==> src/rtl/rcb_spi_master.sv <==
// rcb_spi_master
// SPI master (mode 0) issuing single 48-bit read/write frames to the RCB
// register slave. Frame word, MSB first: {rw, addr[14:0], data[31:0]}, where
// rw = 1 is a read. For reads the last 32 bits clocked in on miso become rdata.
//
// Ports
//   clk_100m  in   system clock
//   rst_n     in   synchronous active-low reset
//   start     in   frame request, accepted only while idle
//   rw        in   1 = read, 0 = write (sampled with start)
//   addr      in   15-bit register address (sampled with start)
//   wdata     in   32-bit write data (sampled with start)
//   busy      out  high from the cycle after accept until the inter-frame gap ends
//   done      out  1-cycle pulse as cs_n deasserts; rdata valid in that cycle
//   rdata     out  read data from the most recent read frame
//   sclk      out  SPI clock, idles low
//   cs_n      out  SPI chip select, active low
//   mosi      out  serial data to slave
//   miso      in   serial data from slave, asynchronous
//
// State table
//   state    | meaning
//   ST_IDLE  | waiting for start, cs_n high
//   ST_SETUP | cs_n low, sclk low, first bit on mosi
//   ST_SHIFT | 48 bit periods: CLK_DIV cycles sclk low, CLK_DIV cycles sclk high
//   ST_HOLD  | sclk low after the last falling edge, cs_n still low
//   ST_GAP   | cs_n high, busy, start ignored

module rcb_spi_master #(
    parameter int unsigned CLK_DIV  = 5,
    parameter int unsigned CS_SETUP = 4,
    parameter int unsigned CS_HOLD  = 4,
    parameter int unsigned CS_GAP   = 8
) (
    input  logic        clk_100m,
    input  logic        rst_n,
    input  logic        start,
    input  logic        rw,
    input  logic [14:0] addr,
    input  logic [31:0] wdata,
    output logic        busy,
    output logic        done,
    output logic [31:0] rdata,
    output logic        sclk,
    output logic        cs_n,
    output logic        mosi,
    input  logic        miso
);

    localparam logic [2:0] ST_IDLE  = 3'd0;
    localparam logic [2:0] ST_SETUP = 3'd1;
    localparam logic [2:0] ST_SHIFT = 3'd2;
    localparam logic [2:0] ST_HOLD  = 3'd3;
    localparam logic [2:0] ST_GAP   = 3'd4;

    // Down-counter reload values; each phase ends on the cycle the counter reads zero.
    localparam logic [7:0] DIV_LD   = 8'(CLK_DIV - 1);
    localparam logic [7:0] SETUP_LD = 8'(CS_SETUP - 1);
    localparam logic [7:0] HOLD_LD  = 8'(CS_HOLD - 1);
    localparam logic [7:0] GAP_LD   = 8'(CS_GAP - 1);
    localparam logic [5:0] LAST_BIT = 6'd47;

    logic [2:0]  state_q, state_d;
    logic [7:0]  cnt_q, cnt_d;
    logic [5:0]  bit_q, bit_d;
    // Bit 47 (rw) goes straight to mosi at accept, so only bits 46:0 are held.
    logic [46:0] sh_q, sh_d;
    // Only the last 32 sampled bits are ever used, so older bits fall off the top.
    logic [31:0] rx_q, rx_d;
    logic        rw_q, rw_d;
    logic        sclk_q, sclk_d;
    logic        cs_n_q, cs_n_d;
    logic        mosi_q, mosi_d;
    logic        busy_q, busy_d;
    logic        done_q, done_d;
    logic [31:0] rdata_q, rdata_d;
    logic        miso_s1_q, miso_s2_q;

    always_comb begin
        state_d = state_q;
        cnt_d   = cnt_q;
        bit_d   = bit_q;
        sh_d    = sh_q;
        rx_d    = rx_q;
        rw_d    = rw_q;
        sclk_d  = sclk_q;
        cs_n_d  = cs_n_q;
        mosi_d  = mosi_q;
        busy_d  = busy_q;
        done_d  = 1'b0;
        rdata_d = rdata_q;
        case (state_q)
            ST_IDLE: begin
                if (start) begin
                    state_d = ST_SETUP;
                    cnt_d   = SETUP_LD;
                    bit_d   = 6'd0;
                    sh_d    = {addr, wdata};
                    rw_d    = rw;
                    cs_n_d  = 1'b0;
                    busy_d  = 1'b1;
                    mosi_d  = rw;
                end
            end
            ST_SETUP: begin
                if (cnt_q == 8'd0) begin
                    state_d = ST_SHIFT;
                    cnt_d   = DIV_LD;
                end else begin
                    cnt_d = cnt_q - 8'd1;
                end
            end
            ST_SHIFT: begin
                if (cnt_q != 8'd0) begin
                    cnt_d = cnt_q - 8'd1;
                end else if (!sclk_q) begin
                    sclk_d = 1'b1;
                    cnt_d  = DIV_LD;
                end else begin
                    // Last high cycle: sample the synchronised miso, then fall.
                    // The two-flop lag is hidden because miso last moved a full
                    // low phase (>= 3 cycles) earlier.
                    sclk_d = 1'b0;
                    rx_d   = {rx_q[30:0], miso_s2_q};
                    if (bit_q == LAST_BIT) begin
                        state_d = ST_HOLD;
                        cnt_d   = HOLD_LD;
                    end else begin
                        bit_d  = bit_q + 6'd1;
                        mosi_d = sh_q[46];
                        sh_d   = {sh_q[45:0], 1'b0};
                        cnt_d  = DIV_LD;
                    end
                end
            end
            ST_HOLD: begin
                if (cnt_q == 8'd0) begin
                    state_d = ST_GAP;
                    cnt_d   = GAP_LD;
                    cs_n_d  = 1'b1;
                    mosi_d  = 1'b0;
                    done_d  = 1'b1;
                    if (rw_q) begin
                        rdata_d = rx_q;
                    end
                end else begin
                    cnt_d = cnt_q - 8'd1;
                end
            end
            ST_GAP: begin
                if (cnt_q == 8'd0) begin
                    state_d = ST_IDLE;
                    busy_d  = 1'b0;
                end else begin
                    cnt_d = cnt_q - 8'd1;
                end
            end
            default: begin
                state_d = ST_IDLE;
            end
        endcase
    end

    always_ff @(posedge clk_100m) begin
        if (!rst_n) begin
            state_q   <= ST_IDLE;
            cnt_q     <= 8'd0;
            bit_q     <= 6'd0;
            sh_q      <= '0;
            rx_q      <= '0;
            rw_q      <= 1'b0;
            sclk_q    <= 1'b0;
            cs_n_q    <= 1'b1;
            mosi_q    <= 1'b0;
            busy_q    <= 1'b0;
            done_q    <= 1'b0;
            rdata_q   <= '0;
            miso_s1_q <= 1'b0;
            miso_s2_q <= 1'b0;
        end else begin
            state_q   <= state_d;
            cnt_q     <= cnt_d;
            bit_q     <= bit_d;
            sh_q      <= sh_d;
            rx_q      <= rx_d;
            rw_q      <= rw_d;
            sclk_q    <= sclk_d;
            cs_n_q    <= cs_n_d;
            mosi_q    <= mosi_d;
            busy_q    <= busy_d;
            done_q    <= done_d;
            rdata_q   <= rdata_d;
            miso_s1_q <= miso;
            miso_s2_q <= miso_s1_q;
        end
    end

    assign busy  = busy_q;
    assign done  = done_q;
    assign rdata = rdata_q;
    assign sclk  = sclk_q;
    assign cs_n  = cs_n_q;
    assign mosi  = mosi_q;

endmodule

==> config.mk <==
export PLATFORM = ihp-sg13g2
export DESIGN_NAME = rcb_spi_master
export DESIGN_NICKNAME = d
export VERILOG_FILES = /design/src/rtl/rcb_spi_master.sv
export SDC_FILE = /design/constraint.sdc
export NUM_CORES = 1
export LEC_CHECK = 0
export BUFFER_PORTS_ARGS = -buffer_cell sg13g2_buf_2
export CAP_MARGIN = 10
export CORE_AREA = 20 20 209 212
export DETAILED_ROUTE_END_ITERATION = 10
export DIE_AREA = 0 0 229 232
export GPL_ROUTABILITY_DRIVEN = 0
export PLACE_DENSITY = 0.61
export SLEW_MARGIN = 25
export SYNTH_ARGS = -nofsm -noshare
export SYNTH_HDL_FRONTEND = slang
export SYNTH_SLANG_ARGS = --single-unit
==> constraint.sdc <==
create_clock -name clk_100m -period 3.1 [get_ports clk_100m]
set_input_delay 0.465 -clock clk_100m [delete_from_list [all_inputs] [get_ports clk_100m]]
set_output_delay 0.465 -clock clk_100m [all_outputs]
set_load 0.03 [all_outputs]
==> flow_summary.toml, run 1 <==
[status]
violations = "max-fanout violations"
outcome = "complete, but fails checks"

[synth]
synth.area.top_cells = "dfrbpq_1, mux2_1, nor2_1"
synth.most_common_cell = "dfrbpq_1"
synth_area_leader_cell = "dfrbpq_1"
syn_avg_cell_area_um2 = 17.2
synth.distinct_cells = 33
seq_area_frac_synth_pct = 54.0
synthTopCellsByCount = "dfrbpq_1, nor2_1, nand2_1"
syn_inst = 717
ys.flop_type = "dfrbpq_1"
yosysWarnings = 1
syn_area_um2 = 12300
synth_seq_cells = 136
netlist.area_leader.share_pct = 54.0

[cts]
cts_hold_buffers = 0
numCtsBuffers = 49
cts_sinks = 136
cts-root-buf = "buf_8"
cts_resized = 0
cts_setup_buffers = 0
path_clk_slew_ps = 30
cts.path.max_buffers = 3
cts_tree = "done"
clk_latency_ps = 370
h-tree-depth = 5

[sta]
finalHoldViolCount = 0
max_freq_mhz = 509
drv_fanout = 1
skew_ps = 10.8
finalCriticalPeriod_ps = 1960
setup_viol = 0
worstMarginPinSlew_ps = 593
slew_viol_final = 0
min_period_over_period_pct = 63.3
maxSlewHeadroom_pct = 76.4
fin_ws_ps = 1140
finalSetupTns_ps = 0
hold_ws_ps = 256
rsz0062_at_grt = "false"

[finish]
diodes = 0
multi_input_area_um2 = 4870
syn2layout_area_growth_pct = 25.3
final_nets = 1061
layout-drive-gt1-share_pct = 14.1
stdcell_area_um2 = 15500
utilization_pct = 43.4
fin_cells = 1015
fill_cells = 2173
seq_area_um2 = 6660

[route]
drtPass1Iterations = 4
postRouteAntennaNets = 0
drc_errors = 0
wl_mm = 21.7
avgRoutedWirePerCell_um = 21.4
via_count = 5293
via_per_inst = 5.21
first_iter_violations = 187

[worst_setup_path]
end_kind = "register"
critPathKind = "reg2reg"
crit_fanout = 8
reg2reg_depth = 8
cp.required_ps = 3340
crit_arrival_ps = 2200
crit_path_start_kind = "register"

[pwr]
powerDensity_nw_per_um2 = 400
p_total_mw = 6.19
ir_worst_vdd_v = 0.00771
power.leakage_nw = 1340

[run]
drv_cap = 0

[global_routing]
grt-ovfl-total = 0
grt_pass1_vias = 5560
antenna_found_initial = 0
grt_pass1_wl_mm = 34.5
grt_max_degree = 17
grtUsageTotal_pct = 5.55

[floorplan]
taps = 0
ios = 89
die_area_um2 = 53100
start_util_pct = 34.6
die_x_um = 229
rows = 50
die_h_um = 232
core_region_area_um2 = 35700

[worst_hold_path]
hp-class = "in2reg"
holdPathStages = 2

[placed_design]
place_ws_ps = 1150
hpwl_mm = 16.3
port_buffers = 88
dp_cells = 958
placed_area_um2 = 13900
-- critical path: stages (launching register included) --
cell	delay (ps)
dfrbpq_1	200
nor4_1	270
nand3_1	380
nor3_2	300
buf_1	210
buf_1	170
buf_1	160
nand2b_1	100
a21oi_1	60
-- per-layer routing --
| metal | wire length [um] | global-route usage (%) | vias up |
|---|---|---|---|
| Metal2 | 10900 | 12.3 | 2272 |
| Metal4 | 150 | 0 | 0 |
| Metal3 | 10700 | 10.0 | 27 |
| Metal5 | 0 | 0 | - |
| Metal1 | - | - | 2994 |
-- cells in the final DEF, fill, tap and decap left out, drive strengths merged --
master,instances
xnor2,3
inv,17
mux2,47
buf,213
nand3,43
xor2,2
nand3b,3
nor2b,3
a221oi,5
nor3,53
nand2,81
and3,1
and4,1
tiehi,136
a21oi,56
and2,6
o21ai,45
nor2,108
nor4,2
dfrbpq,136
or2,4
nand2b,39
nand4,6
or4,3
a22oi,2
-- cell type report --
cell class / count / area share [%]
clock buffer: 49 / 9.72
clock inverter: 8 / 0.282
inverter: 9 / 0.317
multi-input combinational: 513 / 31.5
sequential: 136 / 43.1
tie: 136 / 6.38
timing repair buffer: 164 / 8.74
-- flip-flops by register name (all words and copies together) (netlist names) --
| signal | cells |
|---|---|
| rw_q | 1 |
| busy | 1 |
| rx_q | 32 |
| miso_s2_q | 1 |
| miso_s1_q | 1 |
| mosi | 1 |
| state_q | 3 |
| sclk | 1 |
| sh_q | 47 |
| bit_q | 6 |
| rdata | 32 |
| done | 1 |
| cnt_q | 8 |
| cs_n | 1 |
-- kinds of logic after synthesis --
kind of cell	share of synthesized area [%]
simple gates	23.8
flops	54.0
compound gates	8.19
buf+inv	6.53
mux	6.91
xor+xnor	0.588
other cells	0.0588
-- power breakdown --
| part | total, mW | internal [mW] | switching [mW] |
|---|---|---|---|
| Sequential | 2.93 | 2.80 | 0.133 |
| Combinational | 1.09 | 0.470 | 0.617 |
| Clock | 2.18 | 1.53 | 0.641 |
| Total | 6.19 | 4.80 | 1.39 |
-- path summary, 6_finish.rpt --
kind                            startpoint         to  slack [ps]
worst max-delay path              cnt_q[3]   rx_q[13]        1140
worst min register to register   miso_s1_q  miso_s2_q         260
worst max register to register    cnt_q[3]   rx_q[13]        1140
worst min-delay path                  miso  miso_s1_q         260
(Power assumes the default switching activity.)
==> run 2, diff against run 1 <==
--- a/config.mk
+++ b/config.mk
@@ -5,11 +5,12 @@
 export SDC_FILE = /design/constraint.sdc
 export NUM_CORES = 1
 export LEC_CHECK = 0
+export ABC_AREA = 1
 export BUFFER_PORTS_ARGS = -buffer_cell sg13g2_buf_2
 export CAP_MARGIN = 10
-export CORE_AREA = 20 20 209 212
+export CORE_AREA = 20 20 211 214
 export DETAILED_ROUTE_END_ITERATION = 10
-export DIE_AREA = 0 0 229 232
+export DIE_AREA = 0 0 231 234
 export GPL_ROUTABILITY_DRIVEN = 0
 export PLACE_DENSITY = 0.61
 export SLEW_MARGIN = 25
==> constraint.sdc (replaced) <==
create_clock -name clk_100m -period 2 [get_ports clk_100m]
set_input_delay 0.3 -clock clk_100m [delete_from_list [all_inputs] [get_ports clk_100m]]
set_output_delay 0.3 -clock clk_100m [all_outputs]
set_load 0.03 [all_outputs]
==> run 2 against run 1 <==
  * The flow still finishes with violations (max-fanout violations)
  * Wire length grew 2.3%
  * Critical endpoint is now rdata[14]
  * Clock power grew 55%
  * Register-to-register slack lost 850 ps
==> flow_summary.toml, run 2 <==
[synth]
ys.flop_type = "dfrbpq_1"
syn_avg_cell_area_um2 = 14.9
synth_seq_cells = 136
yosysWarnings = 1
synth.area.top_cells = "dfrbpq_1, a21oi_1, nor2_1"
synthTopCellsByCount = "dfrbpq_1, a21oi_1, nor2_1"
syn_inst = 845
netlist.area_leader.share_pct = 53.0
synth_area_leader_cell = "dfrbpq_1"
synth.distinct_cells = 26
syn_area_um2 = 12600
synth.most_common_cell = "dfrbpq_1"
seq_area_frac_synth_pct = 53.0

[cts]
h-tree-depth = 5
cts_tree = "done"
cts-root-buf = "buf_8"
cts.path.max_buffers = 3
cts_setup_buffers = 0
cts_resized = 0
path_clk_slew_ps = 20
clk_latency_ps = 370
cts_sinks = 136
numCtsBuffers = 49
cts_hold_buffers = 0

[sta]
worstMarginPinSlew_ps = 327
maxSlewHeadroom_pct = 87.0
finalHoldViolCount = 0
rsz0062_at_grt = "false"
setup_viol = 0
drv_fanout = 1
finalCriticalPeriod_ps = 1710
slew_viol_final = 0
skew_ps = 9.58
finalSetupTns_ps = 0
max_freq_mhz = 584
min_period_over_period_pct = 85.7

[finish]
largest_reg_flops = 47
largest-register = "sh_q"
multi_input_area_um2 = 4760
seq_area_um2 = 6660
fin_cells = 1151
stdcell_area_um2 = 15900
layout-drive-gt1-share_pct = 15.0
final_cell_mix = "dfrbpq_1, tiehi, a21oi_1, nor2_1, inv_1"
final_nets = 1197
syn2layout_area_growth_pct = 26.8
diodes = 0
fill_cells = 2234

[placed_design]
hpwl_mm = 16.8
dp_cells = 1094
port_buffers = 88
placed_area_um2 = 14400

[worst_setup_path]
cp.required_ps = 2240
crit_arrival_ps = 1950
end_kind = "register"
crit_path_start_kind = "register"
crit_fanout = 8
critPathKind = "reg2reg"
reg2reg_depth = 8

[floorplan]
die_x_um = 231
ios = 89
die_area_um2 = 54100
start_util_pct = 34.9
core_region_area_um2 = 36000
taps = 0
rows = 50
die_h_um = 234

[global_routing]
grt_pass1_wl_mm = 36.2
grt_pass1_vias = 5957
antenna_found_initial = 0
grt_max_degree = 17
grtUsageTotal_pct = 5.63
grt-ovfl-total = 0

[pwr]
p_total_mw = 10.3
ir_worst_vdd_v = 0.0212
powerDensity_nw_per_um2 = 649
power.leakage_nw = 1330

[route]
wl_metal2_mm = 12.2
avgRoutedWirePerCell_um = 19.3
wl_metal3_mm = 9.71
via_per_inst = 5.06
first_iter_violations = 233
postRouteAntennaNets = 0
drc_errors = 0
metal4_length_um = 351
via_count = 5825
wl_mm = 22.2
drtPass1Iterations = 4

[status]
outcome = "complete, but fails checks"
violations = "max-fanout violations"

[worst_hold_path]
holdPathStages = 3
hp-class = "in2reg"

[run]
drv_cap = 0
==> run 2: cell types whose count changed after synthesis, sizes merged, moves of 16 or more <==
cell,before,now
a21oi,56,130
inv,9,91
mux2,47,0
nand2,81,97
nand2b,39,2
nand3,43,66
nor2,108,127
nor2b,3,52
nor3,53,4
o21ai,45,73
==> run 2: kinds of logic (layout without fill, tap and decap cells) <==
logic type | Yosys count | in the layout | synth area share (%)
buffers and inverters | 151 | 322 | 8.98
AO/OA/AOI/OAI | 204 | 204 | 14.7
AND/OR/NAND/NOR | 351 | 351 | 22.9
flip-flops | 136 | 136 | 53.0
other | 1 | 136 | 0.0578
XOR/XNOR | 2 | 2 | 0.231
==> run 2: area by class of cell <==
type	count	share of cell area (%)
Clock buffer	49	9.44
Clock inverter	8	0.273
Inverter	91	3.16
Multi-Input combinational cell	557	29.9
Sequential cell	136	41.8
Tie cell	136	6.20
Timing Repair Buffer	174	9.18
==> run 2: worst paths after layout <==
check	start	end	slack, ps
max	cnt_q[0]	rdata[14]	290
min	miso	miso_s1_q	90
max reg2reg	cnt_q[0]	rdata[14]	290
min reg2reg	miso_s1_q	miso_s2_q	270
==> run 2: report_power, final <==
group          total [mW]  switching [mW]  internal [mW]
Sequential           4.80           0.245           4.56
Combinational        2.17            1.39          0.778
Clock                3.37           0.987           2.38
Total                10.3            2.62           7.71
==> run 2: critical path, stage by stage, from the launching register on <==
cell and delay (ps):
dfrbpq_1 210, nor2_2 110, nand4_1 170, nor3_2 250, nand3_1 360, buf_2 180, buf_1 140, o21ai_1 110
a21oi_1 50
==> run 2: per-stage QoR <==
| step | setup WS [ps] | hold slack, ps | util [%] |
|---|---|---|---|
| 5_1_grt | 20.4 | 72.1 | 44.2 |
| 6_report | 287 | 94.0 | 44.2 |
| 4_1_cts | 229 | 66.9 | 44.2 |
| 3_5_place_dp | 242 | 277 | 39.9 |
| 2_1_floorplan | 686 | 241 | - |
| 3_3_place_gp | 263 | 271 | 39.9 |
==> run 2: layer usage <==
layer / track usage [%] / vias up / share of wire (%)
Metal5: 0 / - / 0
Metal4: 0 / 0 / 1.6
Metal3: 8.95 / 64 / 44
Metal2: 14.1 / 2455 / 55
Metal1: - / 3306 / -
